### src/rtl/viterbi_acs_scheduler.sv
// Viterbi K=3 rate-1/2 (7/5) ACS scheduler: feeds the four new states
// of each symbol through one shared ACS unit and keeps the metric bank.
// Ports: clock, reset (async, active-high); sym_valid/sym_in/sym_ready;
// acs_pm_ina/inb, HD_ina/inb, aen to the ACS; acs_pm_survivor/acs_label
// back; dec_valid/dec_ready/dec_bits/dec_best decision word; busy.
// Macro DEC_FIFO_EN: 4-entry decision FIFO with dec_ready backpressure.
module viterbi_acs_scheduler #(
  parameter logic [3:0] PM_INIT = 4'd4
) (
  input  logic       clock,
  input  logic       reset,
  input  logic       sym_valid,
  input  logic [1:0] sym_in,
  output logic       sym_ready,
  output logic [3:0] acs_pm_ina,
  output logic [3:0] acs_pm_inb,
  output logic [1:0] HD_ina,
  output logic [1:0] HD_inb,
  output logic       aen,
  input  logic [3:0] acs_pm_survivor,
  input  logic       acs_label,
  output logic       dec_valid,
  input  logic       dec_ready,
  output logic [3:0] dec_bits,
  output logic [1:0] dec_best,
  output logic       busy
);

  typedef enum logic [2:0] {
    IDLE, ISSUE0, ISSUE1, ISSUE2, ISSUE3, DRAIN
  } state_t;

  state_t     state;
  logic [1:0] sym_q;
  logic [3:0] bank [4];
  logic [3:0] npm [3];
  logic [2:0] lab;

  logic       accept;
  logic       issue_go;
  logic [1:0] issue_idx;
  logic [1:0] issue_sym;
  logic [3:0] fin [4];
  logic [3:0] fmin;
  logic [1:0] fbest;
  logic [3:0] commit_bits;

  // Branch distance into new state n from pred {n0,b}; u = n1.
  function automatic logic [1:0] branch_hd(
    input logic [1:0] sym,
    input logic [1:0] n,
    input logic       b
  );
    logic [1:0] d;
    d = sym ^ {n[1] ^ n[0] ^ b, n[1] ^ b};
    return {1'b0, d[1]} + {1'b0, d[0]};
  endfunction

`ifdef DEC_FIFO_EN
  logic [5:0] fifo [4];
  logic [1:0] wr_ptr;
  logic [1:0] rd_ptr;
  logic [2:0] count;
  logic       push;
  logic       pop;

  assign sym_ready = (state == IDLE) && (count != 3'd4);
`else
  logic dec_ready_unused;

  assign dec_ready_unused = dec_ready;
  assign sym_ready = (state == IDLE);
`endif

  assign accept = sym_valid && sym_ready;

  // Which new state the next cycle presents to the ACS.
  always_comb begin
    issue_go  = 1'b0;
    issue_idx = 2'd0;
    issue_sym = sym_q;
    unique case (state)
      IDLE: begin
        issue_go  = accept;
        issue_sym = sym_in;
      end
      ISSUE0: begin
        issue_go  = 1'b1;
        issue_idx = 2'd1;
      end
      ISSUE1: begin
        issue_go  = 1'b1;
        issue_idx = 2'd2;
      end
      ISSUE2: begin
        issue_go  = 1'b1;
        issue_idx = 2'd3;
      end
      default: ;
    endcase
  end

  // State 3's survivor arrives during DRAIN and is used directly.
  always_comb begin
    fin[0] = npm[0];
    fin[1] = npm[1];
    fin[2] = npm[2];
    fin[3] = acs_pm_survivor;
    fmin   = fin[0];
    fbest  = 2'd0;
    for (int i = 1; i < 4; i++) begin
      if (fin[i] < fmin) begin
        fmin  = fin[i];
        fbest = 2'(i);
      end
    end
    commit_bits = {acs_label, lab};
  end

  always_ff @(posedge clock or posedge reset) begin
    if (reset) begin
      state      <= IDLE;
      sym_q      <= 2'd0;
      bank[0]    <= 4'd0;
      bank[1]    <= PM_INIT;
      bank[2]    <= PM_INIT;
      bank[3]    <= PM_INIT;
      npm[0]     <= 4'd0;
      npm[1]     <= 4'd0;
      npm[2]     <= 4'd0;
      lab        <= 3'd0;
      acs_pm_ina <= 4'd0;
      acs_pm_inb <= 4'd0;
      HD_ina     <= 2'd0;
      HD_inb     <= 2'd0;
      aen        <= 1'b0;
      busy       <= 1'b0;
    end else begin
      if (issue_go) begin
        acs_pm_ina <= bank[{issue_idx[0], 1'b0}];
        acs_pm_inb <= bank[{issue_idx[0], 1'b1}];
        HD_ina     <= branch_hd(issue_sym, issue_idx, 1'b0);
        HD_inb     <= branch_hd(issue_sym, issue_idx, 1'b1);
        aen        <= 1'b1;
      end else begin
        acs_pm_ina <= 4'd0;
        acs_pm_inb <= 4'd0;
        HD_ina     <= 2'd0;
        HD_inb     <= 2'd0;
        aen        <= (state == ISSUE3);
      end
      unique case (state)
        IDLE: begin
          if (accept) begin
            sym_q <= sym_in;
            state <= ISSUE0;
            busy  <= 1'b1;
          end
        end
        ISSUE0: state <= ISSUE1;
        ISSUE1: begin
          npm[0] <= acs_pm_survivor;
          lab[0] <= acs_label;
          state  <= ISSUE2;
        end
        ISSUE2: begin
          npm[1] <= acs_pm_survivor;
          lab[1] <= acs_label;
          state  <= ISSUE3;
        end
        ISSUE3: begin
          npm[2] <= acs_pm_survivor;
          lab[2] <= acs_label;
          state  <= DRAIN;
        end
        DRAIN: begin
          for (int i = 0; i < 4; i++) begin
            bank[i] <= fin[i] - fmin;
          end
          state <= IDLE;
          busy  <= 1'b0;
        end
        default: state <= IDLE;
      endcase
    end
  end

`ifdef DEC_FIFO_EN
  assign push      = (state == DRAIN);
  assign pop       = dec_valid && dec_ready;
  assign dec_valid = (count != 3'd0);
  assign dec_bits  = fifo[rd_ptr][5:2];
  assign dec_best  = fifo[rd_ptr][1:0];

  always_ff @(posedge clock or posedge reset) begin
    if (reset) begin
      for (int i = 0; i < 4; i++) begin
        fifo[i] <= 6'd0;
      end
      wr_ptr <= 2'd0;
      rd_ptr <= 2'd0;
      count  <= 3'd0;
    end else begin
      if (push) begin
        fifo[wr_ptr] <= {commit_bits, fbest};
        wr_ptr       <= wr_ptr + 2'd1;
      end
      if (pop) begin
        rd_ptr <= rd_ptr + 2'd1;
      end
      case ({push, pop})
        2'b10:   count <= count + 3'd1;
        2'b01:   count <= count - 3'd1;
        default: ;
      endcase
    end
  end
`else
  always_ff @(posedge clock or posedge reset) begin
    if (reset) begin
      dec_valid <= 1'b0;
      dec_bits  <= 4'd0;
      dec_best  <= 2'd0;
    end else begin
      dec_valid <= (state == DRAIN);
      if (state == DRAIN) begin
        dec_bits <= commit_bits;
        dec_best <= fbest;
      end
    end
  end
`endif

endmodule

### config.mk
export PLATFORM = ihp-sg13g2
export DESIGN_NAME = viterbi_acs_scheduler
export DESIGN_NICKNAME = d
export VERILOG_FILES = /design/src/rtl/viterbi_acs_scheduler.sv
export SDC_FILE = /design/constraint.sdc
export NUM_CORES = 1
export LEC_CHECK = 0
export BUFFER_PORTS_ARGS = -buffer_cell sg13g2_buf_2
export CORE_ASPECT_RATIO = 2
export CORE_MARGIN = 18
export CORE_UTILIZATION = 60
export DETAILED_ROUTE_END_ITERATION = 12
export GPL_TIMING_DRIVEN = 0
export MAX_ROUTING_LAYER = Metal4
export PLACE_DENSITY_LB_ADDON = 0.25
export SYNTH_ARGS = -nofsm -noshare
export SYNTH_HDL_FRONTEND = slang
export SYNTH_SLANG_ARGS = --single-unit
### constraint.sdc
create_clock -name clock -period 3.3 [get_ports clock]
set_input_delay 0 -clock clock [delete_from_list [all_inputs] [get_ports clock]]
set_output_delay 0 -clock clock [all_outputs]
set_load 0.1 [all_outputs]
; ---- Word level (Yosys, flattened, before mapping)
; Cells that the tools add are included.
[totals]
inputBits = 11
wordCells = 75
out_inout_bits = 22
register_bits = 57
[op_classes]
muxes = 24
n_reduce_logical = 6
eq_ne = 6
add_sub_neg = 6
n_bitwise = 7
magnitude_cmp = 5
[ops]
columns = operator, count
row1 = 4-bit 2-to-1 mux, 9
row2 = 4-bit binary-select mux with 2-bit select, 2
row3 = 4-bit subtractor, 4
row4 = 3-bit one-hot mux with 5 select lines, 1
row5 = 4-bit < comparator, 3
row6 = 2-bit 2-to-1 mux, 5
row7 = 3-bit by 2-bit == test with 1-bit output (second input constant), 2
row8 = 3-bit == test (second input constant), 2
row9 = 3-bit greater-or-equal comparator (second input constant), 2
row10 = 2-bit NOT with 3-bit output, 2
row11 = 2-bit one-hot mux with 3 select lines, 1
row12 = 1-bit by 1-bit adder with 2-bit output, 2
row13 = 1-bit one-hot mux with 2 select lines, 2
row14 = 2-bit AND reduction, 2
row15 = 2-bit bitwise XOR, 2
row16 = 3-bit by 1-bit == test with 1-bit output (second input constant), 1
row17 = 3-bit logical NOT, 1
row18 = 1-bit 2-to-1 mux, 3
row19 = 3-bit 2-to-1 mux, 1
row20 = 3-bit OR reduction, 1
row21 = 2-bit by 1-bit inequality test with 1-bit output (second input constant), 1
row22 = 1-bit NOT, 2
row23 = 2-bit nonzero test, 1
row24 = 1-bit logical AND, 1
row25 = 1-bit bitwise XOR, 1

; ---- Longest topological paths before layout
; Gate-level depths: netlist (run 1).
[logic_depth]
ltp_word = 7
ltp_mapped = 15
ltp_nobuf = 12

; ---- Worst setup path before layout (run 1)
; Ideal clock, no wire load.
[synth_timing]
kind = reg2reg
start = reg npm (netlist bit fin[9])
end = reg bank[14] (netlist bit)
path_buffers = 2
period_less_slack_ns = 2.346
setup_ns = 0.126
path_stages_with_launch = 15
slack_ns = 0.954
arrival_time_ns = 2.220
required_ns = 3.174
cell_sequence = dfrbpq_1 > buf_8 > nand2b_2 > a221oi_1 > or3_2 > and3_1 > nand2_2 > a221oi_1 > a21oi_1 > o21ai_1 > mux2_2 > buf_8 > a221oi_1 > xnor2_1 > o21ai_1
[synth_between]
elab_chain_cells = 7
[synth_rtl]
columns = element, line_no
row1 = "start, declared", 36  ; logic [3:0] npm [3];
row2 = 4-bit < comparator, 112  ; if (fin[i] < fmin) begin
row3 = 4-bit 2-to-1 mux (*), 112
row4 = 4-bit < comparator, 112
row5 = 4-bit 2-to-1 mux (*), 112
row6 = 4-bit < comparator, 112
row7 = 4-bit 2-to-1 mux (*), 112
row8 = 4-bit subtractor (*), 178  ; bank[i] <= fin[i] - fmin;
row9 = "end signal, assigned by index", 178
row10 = "end, declared", 35  ; logic [3:0] bank [4];
; Every way passes the cells marked *; elsewhere a longest branch is shown, timed or not.
; A chain may end at the register's enable or synchronous reset.

; ---- Worst setup path in the final report (run 1)
[layout_timing]
start = reg npm (netlist bit fin[9])
end = reg bank[15] (netlist bit)
; The elaborated chain is that of the path after synthesis.

==> impl_metrics.toml, run 1 <==
[sta]
fmaxAchievable_mhz = 332
max-slew-margin-rel_pct = 81.3
fin_setup_tns_ps = 0
clock-skew-final_ps = 1.24
final_min_period_over_clock_period_pct = 91.3
final_slew_viol_count = 0
rsz_0062_raised_after_global_routing = "no"
timing.final.hold_violations = 0
drv_fanout = 0
period_minus_slack_ps = 3010
worst_slew_pin_slew_ps = 470
final_setup_violating_endpoints = 0

[floorplan]
num_rows = 37
dieHeight_um = 178
dieArea_sq_um = 19100
initial_utilization_pct = 61.7
tapCellCount = 0
core-area_sq_um = 9870
die-width_um = 107
io-pin-count = 33

[clock_network]
cts.htree.levels = 3
clk_pin_slew_worst_paths_ps = 30
clock_tree_from_tritoncts = "done"
clk_latency_ps = 170
buffer_cell_driving_the_clock_tree_root = "sg13g2_buf_8"
maximum_number_of_buffers_from_clock_root_to_sink = 2
post_cts_resize_count = 0
cts_num_sinks = 56
cts_post_setup_buffers_inserted = 0
cts-buffers-inserted = 9
postCtsHoldBufs = 0

[routing]
antenna_left = 0
drt-wirelength-per-cell_um = 27.9
dr.pass1.iters = 4
detail_route.vias_per_cell = 6.87
drc_errors = 0
detailedRoute.firstIterationViolations = 331
route.vias.total = 3158
finalWirelength_mm = 12.8

[final_layout]
drive_gt1_share_pct = 13.3
multi_input_area_sq_um = 3020
layout.cells.non_filler = 460
fill_count = 511
areaGrowthSynthToFinish_pct = 11.3
nets = 473
insertedDiodeCount = 0
seqCellArea_sq_um = 2740

[worst_setup_path]
worstSetupEndpointType = "register"
crit_path_max_incr_delay_ps = 270
worstPathBufferInverterCount = 4
family_with_the_most_delay_on_the_worst_path = "simple AND/OR/NAND/NOR gates"
critical_path.reg2reg.startpoint = "fin[9]"
r2r_setup_slack_ps = 290
reg_to_reg_endpoint = "bank[15]"
cp_cell_sequence = "buf_8 > buf_1 > nand2b_2 > a221oi_1 > or3_2 > and3_1 > nor3_2 > nor3_2 > buf_1 > a21oi_1 > o21ai_1 > mux2_2 > buf_8 > a221oi_1 > nand4_1 > nand3_1"
critPathMaxFanout = 8
critical_path.slowest_cell = "sg13g2_a221oi_1"
worstSetupPathType = "register to register"
ff2ff_path_depth = 16
worst_ep_required_time_ps = 3350
critical_path.startpoint_type = "register"
critPathArrivalTime_ps = 3070

[flow_run]
max_cap_viol_count = 0

[synth]
syn_area_sq_um = 6090
synthesis.area_per_instance_sq_um = 15.5
synth.yosys.warnings = 1
ys_top_cells_by_count = "sg13g2_dfrbpq_1 (56), sg13g2_nand2_1 (54), sg13g2_o21ai_1 (48)"
synth_nets = 404
synth_top_flop_cell = "sg13g2_dfrbpq_1"
synth-seq-area-share_pct = 45.1
synthMostInstantiatedCell = "sg13g2_dfrbpq_1"
synthTopCellsByArea = "sg13g2_dfrbpq_1 (45%), sg13g2_o21ai_1 (7.2%), sg13g2_nand2_1 (6.4%)"
yosys.cell_types.count = 38
synth_top_area_share_pct = 45.1
synthesis.instances = 393
post-synth-top-area-cell = "sg13g2_dfrbpq_1"
ffs_latches_synth = 56

[global_route]
pin_count_of_the_biggest_net_entering_global_routing = 9
grt_first_pass_wirelength_mm = 20.0
all_layer_global_routing_usage_pct = 13.4
initial_antenna_violation_count = 0
first_global_vias = 2902
grt_overflow_total = 0

[status]
status = "finished clean"

[min_path]
worst_hold_startpoint = "sym_in[1]"
hold_end = "sym_q[1]"
worstHoldPathCells = 2
hold_path.class = "input port to register"

[placed_design]
placed_cells = 451
place.detailed.hpwl_mm = 10.5
finalWeightedCongestion = 0.685
place.port_buffers = 31
[placed cells by master, fill, tap and decap left out, types with 4 or more instances in the layout]
cell type,n
sg13g2_nand2b_1,19
sg13g2_and2_1,8
sg13g2_xnor2_1,19
sg13g2_nand3_1,6
sg13g2_buf_8,12
sg13g2_a22oi_1,6
sg13g2_nor2b_1,10
sg13g2_a221oi_1,14
sg13g2_a21o_1,8
sg13g2_nand2_1,54
sg13g2_buf_1,39
sg13g2_a21oi_1,19
sg13g2_mux2_1,14
sg13g2_buf_2,36
sg13g2_o21ai_1,48
sg13g2_nor2_1,30
sg13g2_dfrbpq_1,56
sg13g2_nand4_1,4
sg13g2_nor3_1,10
sg13g2_inv_1,21
[cell families after synthesis]
group,Yosys count,share of synthesized area [%]
DFF,56,45.1
buffers and inverters,41,5.22
AOI/OAI and AO/OA,96,16.3
xor gates and xnor gates,20,4.77
and+or+nand+nor,163,23.5
muxes,17,5.16
[area by class of cell]
type | count | share of cell area, %
multi-input cells | 296 | 44.6
flip-flops and latches | 56 | 40.5
repair buffers | 58 | 7.04
clock buffers | 9 | 3.13
plain buffers | 20 | 3.00
inverters | 21 | 1.69
[flip-flops by register name, indices dropped and copies added (netlist names)]
| signal | cells |
|---|---|
| dec_best | 2 |
| dec_bits | 4 |
| acs_pm_ina | 4 |
| aen | 1 |
| dec_valid | 1 |
| acs_pm_inb | 4 |
| HD_inb | 2 |
| busy | 1 |
| lab | 3 |
| HD_ina | 1 |
| sym_q | 2 |
| fin | 12 |
| state | 3 |
| bank | 16 |
[per-layer routing]
metal,track usage (%),vias to the layer above,wire length [um]
Metal1,-,1539,-
Metal2,29.2,1409,6570
Metal3,10.4,210,4080
Metal4,1.63,0,2170
Metal5,-,-,0
[worst max path at each step]
stage	start	end	slack (ps)	cells after the start
floorplan	fin[9]	bank[14]	950	14
global placement	fin[14]	bank[14]	570	13
detailed placement	fin[9]	bank[15]	360	16
CTS	fin[9]	bank[14]	340	16
global route	fin[9]	bank[14]	70	16
finish	fin[9]	bank[15]	290	16
[per-stage QoR]
step / utilization, % / setup slack, ps / area, sq um / hold WS (ps)
floorplan: - / 954 / 6090 / 95.6
global placement: 64.5 / 571 / 6370 / 203
detailed placement: 66.5 / 361 / 6560 / 209
CTS: 68.7 / 339 / 6770 / 20.5
global route: 68.7 / 68.7 / 6770 / 22.0
finish: 68.7 / 286 / 6770 / 32.5
Power of run 1 is left out: the tool's default activity adds up to more than one toggle a clock period on the data nets, which glitch-free logic cannot reach.
==> inputs of run 2 (changes only) <==
ABC_AREA = 1   (was unset)
CORE_UTILIZATION = 58   (was 60)
==> impl_metrics.toml, run 2 <==
[floorplan]
tapCellCount = 0
initial_utilization_pct = 58.9
dieArea_sq_um = 17400
die-width_um = 103
io-pin-count = 33
dieHeight_um = 169
num_rows = 35
core-area_sq_um = 8760

[placed_design]
place.detailed.hpwl_mm = 7.70
place.port_buffers = 31
finalWeightedCongestion = 0.562
post_dp_cell_area_sq_um = 5580
placed_cells = 388

[final_layout]
insertedDiodeCount = 0
layout.cells.non_filler = 401
largest_register_ffs = 16
finalInstanceArea_sq_um = 5770
areaGrowthSynthToFinish_pct = 11.8
mostFrequentLayoutCell = "sg13g2_nand2_1"
largest-register = "bank"
most_frequent_cells_in_the_layout = "sg13g2_nand2_1 (70), sg13g2_dfrbpq_1 (56), sg13g2_inv_1 (47)"
nets = 414
drive_gt1_share_pct = 16.7

[synth]
synth_nets = 350
post-synth-top-area-cell = "sg13g2_dfrbpq_1"
synth_top_flop_cell = "sg13g2_dfrbpq_1"
synthesis.area_per_instance_sq_um = 15.2
synth_top_area_share_pct = 53.1
ffs_latches_synth = 56
synth-seq-area-share_pct = 53.1
ys_top_cells_by_count = "sg13g2_nand2_1 (70), sg13g2_dfrbpq_1 (56), sg13g2_inv_1 (47)"
syn_area_sq_um = 5160
synthesis.instances = 339
synthTopCellsByArea = "sg13g2_dfrbpq_1 (53%), sg13g2_nand2_1 (9.8%), sg13g2_o21ai_1 (6.0%)"
synthMostInstantiatedCell = "sg13g2_nand2_1"
synth.yosys.warnings = 1
yosys.cell_types.count = 26

[sta]
final_min_period_over_clock_period_pct = 75.0
drv_fanout = 0
rsz_0062_raised_after_global_routing = "no"
final_slew_viol_count = 0
worst_slew_pin_slew_ps = 322
period_minus_slack_ps = 2480
timing.final.hold_violations = 0
fmaxAchievable_mhz = 404
max-slew-margin-rel_pct = 87.2
clock-skew-final_ps = 6.95
final_setup_violating_endpoints = 0
fin_setup_tns_ps = 0

[worst_setup_path]
critical_path.startpoint_type = "register"
reg_to_reg_endpoint = "bank[14]"
worstSetupPathType = "register to register"
r2r_setup_slack_ps = 820
worst_ep_required_time_ps = 3420
critPathMaxFanout = 5
critPathArrivalTime_ps = 2590
crit_path_start = "fin[14]"
critical_path.endpoint = "bank[14]"
worstSetupEndpointType = "register"
critical_path.reg2reg.startpoint = "fin[14]"
ff2ff_path_depth = 26

[clock_network]
clk_latency_ps = 230
clock_tree_from_tritoncts = "done"
cts.htree.levels = 3
buffer_cell_driving_the_clock_tree_root = "sg13g2_buf_4"
cts-buffers-inserted = 9
cts_num_sinks = 56
cts_post_setup_buffers_inserted = 0
maximum_number_of_buffers_from_clock_root_to_sink = 2
clk_pin_slew_worst_paths_ps = 50

[routing]
wl_metal3_mm = 3.09
drc_errors = 0
finalWirelength_mm = 9.47
drt-wirelength-per-cell_um = 23.6
route.vias.total = 2386
detail_route.vias_per_cell = 5.95
detailedRoute.firstIterationViolations = 238
wirelength_metal2_mm = 5.63
antenna_left = 0
dr.pass1.iters = 4
metal4RoutedLength_um = 753

[global_route]
metal2_usage_in_global_routing_pct = 24.2
grt_first_pass_wirelength_mm = 14.8
initial_antenna_violation_count = 0
grt_overflow_total = 0
grt_util_metal3_pct = 9.18
first_global_vias = 2287
all_layer_global_routing_usage_pct = 11.2
use_metal4_pct = 0.858
pin_count_of_the_biggest_net_entering_global_routing = 9
global_route.peak_usage_layer = "Metal2"

[flow_run]
max_cap_viol_count = 0

[min_path]
hold_path.class = "input port to register"

[status]
status = "finished clean"
## run 2: kinds of logic after synthesis
logic type / synth area share (%)
DFF: 53.1
xor gates and xnor gates: 3.09
and+or+nand+nor: 23.3
muxes: 1.05
AOI/OAI and AO/OA: 12.3
buffers and inverters: 7.17
## run 2: final cells by class
cell class | instances | area [sq um]
fill | 445 | 2990
sequential | 56 | 2740
multi-input combinational | 224 | 2050
timing repair buffer | 53 | 477
inverter | 51 | 296
clock buffer | 9 | 131
buffer | 8 | 74.4
## run 2: worst min path at each step
stage          slack (ps)               start  cells after the start        to
3_5_place_dp          200           sym_in[1]                      3  sym_q[1]
5_1_grt                40  acs_pm_survivor[1]                      3    fin[9]
3_3_place_gp          190           sym_in[1]                      3  sym_q[1]
4_1_cts                30  acs_pm_survivor[1]                      3    fin[9]
2_1_floorplan         120           sym_in[0]                      2  sym_q[0]
6_report               30  acs_pm_survivor[1]                      3   fin[13]
## run 2: what timing repair did
item / in CTS / in global routing
hold buffers: 4 / 0
gates resized for setup: 0 / 0
hold endpoints to repair: 4 / 0
## run 2: critical path, stage by stage, from the launching register on
cell and delay [ps]:
sg13g2_dfrbpq_1 240, sg13g2_inv_4 50, sg13g2_nor2_1 110, sg13g2_nor2_1 60, sg13g2_nand2_2 40, sg13g2_nand2_2 80, sg13g2_nand2_2 90, sg13g2_nand2_2 60
sg13g2_nand2_2 40, sg13g2_nor2b_1 40, sg13g2_nor2_1 80, sg13g2_nand2_2 60, sg13g2_nand2_2 50, sg13g2_nand2_2 100, sg13g2_nand2_2 60, sg13g2_nand3_1 130
sg13g2_nand2_1 80, sg13g2_nand2_2 70, sg13g2_nand2_2 40, sg13g2_nand3_1 160, sg13g2_nand3_1 130, sg13g2_nand3_1 220, sg13g2_a21oi_2 160, sg13g2_inv_1 50
sg13g2_nand2_1 40, sg13g2_nand3_1 70, sg13g2_nand2_1 40
## run 2: routing by layer
layer,share of wire [%],vias to the layer above
Metal1,-,1257
Metal2,59,1052
Metal3,33,77
Metal4,8.0,0
Metal5,0,-
## run 2: per-stage QoR
step / utilization [%] / hold slack [ps] / setup WS (ps)
floorplan: - / 123 / 1290
global placement: 62.1 / 188 / 929
detailed placement: 63.6 / 197 / 867
CTS: 65.9 / 30.5 / 845
global route: 65.9 / 41.9 / 545
finish: 65.9 / 29.4 / 824
Power of run 2 is left out for the same reason.
==> inputs of run 3 (changes only) <==
ABC_AREA = 0   (was 1)
CORE_UTILIZATION = 60   (was 58)
clock period = 2.6 ns   (was 3.3 ns; I/O delays follow)
==> impl_metrics.toml, run 3 (synthesis gave the netlist of run 1 again) <==
[sta]
drv_fanout = 0
rsz_0062_raised_after_global_routing = "yes"
fmaxAchievable_mhz = 391
worst_slew_pin_slew_ps = 456
final_min_period_over_clock_period_pct = 98.5
max-slew-margin-rel_pct = 81.8
final_slew_viol_count = 0
final_setup_violating_endpoints = 0
fin_setup_tns_ps = 0
period_minus_slack_ps = 2560
clock-skew-final_ps = 1.56
timing.final.hold_violations = 0

[final_layout]
most_frequent_cells_in_the_layout = "sg13g2_dfrbpq_1 (56), sg13g2_nand2_1 (53), sg13g2_buf_1 (48), sg13g2_o21ai_1 (48), sg13g2_buf_2 (44)"
fill_count = 487
finalInstanceArea_sq_um = 7010
insertedDiodeCount = 0
nets = 493
largest_register_ffs = 16
drive_gt1_share_pct = 16.7
mostFrequentLayoutCell = "sg13g2_dfrbpq_1"
areaGrowthSynthToFinish_pct = 15.1
largest-register = "bank"

[routing]
finalWirelength_mm = 13.2
drc_errors = 0
detailedRoute.firstIterationViolations = 266
wl_metal3_mm = 4.17
drt-wirelength-per-cell_um = 27.5
route.vias.total = 3314
detail_route.vias_per_cell = 6.90
dr.pass1.iters = 4
metal4RoutedLength_mm = 1.68
wirelength_metal2_mm = 7.36
antenna_left = 0

[global_route]
grt_first_pass_wirelength_mm = 20.1
grt_overflow_total = 0
first_global_vias = 2934
initial_antenna_violation_count = 0
all_layer_global_routing_usage_pct = 13.6
pin_count_of_the_biggest_net_entering_global_routing = 9

[worst_setup_path]
worstPathBufferInverterCount = 6
worst_ep_required_time_ps = 2660
worstSetupEndpointType = "register"
critPathMaxFanout = 8
ff2ff_path_depth = 18
family_with_the_most_delay_on_the_worst_path = "compound AO/OA/AOI/OAI gates"
worstSetupPathType = "register to register"
cp_cell_sequence = "buf_8 > buf_8 > nand2b_2 > a221oi_1 > buf_2 > or3_2 > and3_2 > nand2_2 > a221oi_1 > buf_2 > buf_1 > mux2_1 > a221oi_1 > buf_4 > or2_1 > o21ai_1 > a221oi_1 > a21o_1"
crit_path_max_incr_delay_ps = 190
critical_path.slowest_cell = "sg13g2_dfrbpq_1"
critical_path.startpoint_type = "register"
critical_path_depth = 18
critPathArrivalTime_ps = 2620
timing.critical_path.mode_cell = "sg13g2_a221oi_1"

[clock_network]
clk_latency_ps = 170
cts.htree.levels = 3
maximum_number_of_buffers_from_clock_root_to_sink = 2
clk_pin_slew_worst_paths_ps = 30
cts_num_sinks = 56
postCtsHoldBufs = 0
buffer_cell_driving_the_clock_tree_root = "sg13g2_buf_8"
cts-buffers-inserted = 9
clock_tree_from_tritoncts = "done"

[floorplan]
tapCellCount = 0
die-width_um = 107
dieHeight_um = 178
core-area_sq_um = 9870
dieArea_sq_um = 19100
initial_utilization_pct = 61.7
io-pin-count = 33
num_rows = 37

[placed_design]
place.port_buffers = 31
post_dp_cell_area_sq_um = 6560
place.detailed.hpwl_mm = 10.5
finalWeightedCongestion = 0.685

[status]
status = "finished clean"

[min_path]
hold_path.class = "input port to register"
worstHoldPathCells = 2

[flow_run]
max_cap_viol_count = 0
[run 3: cell count changes in the layout (fill, tap and decap cells not counted), sizes merged, moves of 6 or more]
cell and delta:
buf +41, nand2 -33, inv -30, nand2b +18, mux2 +14, o21ai +14, nand3 -13, xnor2 +11
a221oi +9, nor3 +8, a21o +6, nor2 +6, nor2b +6
[run 3: routing by layer]
metal / vias up / part of all wire [%] / track usage (%)
Metal1: 1582 / - / -
Metal2: 1519 / 56 / 29.7
Metal3: 213 / 32 / 10.4
Metal4: 0 / 13 / 1.48
Metal5: - / 0 / -
[run 3: path summary, 6_finish.rpt]
kind | endpoint | from | slack [ps]
setup / recovery | bank[7] | fin[9] | 40
hold / removal | sym_q[1] | sym_in[1] | 30
setup reg to reg | bank[7] | fin[9] | 40
hold reg to reg | bank[12] | bank[12] | 290
max in group asynchronous | fin[10] | reset | 1610
min in group asynchronous | sym_q[1] | reset | 190
[run 3: cell type report]
cell class	instances	area [sq um]	share of cell area, %
inverters	21	114	1.63
repair buffers	78	671	9.58
plain buffers	20	209	2.98
multi-input cells	296	3060	43.6
clock buffers	9	212	3.03
flip-flops and latches	56	2740	39.2
[run 3: stage by stage]
step	cells	hold WS (ps)	utilization, %	worst slack [ps]
after floorplan	393	95.6	-	254
after global placement	424	203	64.5	-129
after detailed placement	451	209	66.5	-339
after global routing	480	22.0	71.0	-85.7
after CTS	466	20.5	69.3	12.1
final	480	30.8	71.0	40.3
[run 3: timing repair]
action | in CTS | in global routing
gates cloned | 0 | 0
setup endpoints to repair | 12 | 9
resized for setup | 5 | 13
setup buffers | 6 | 14
pin swaps | 5 | 11
Power of run 3 is left out for the same reason.
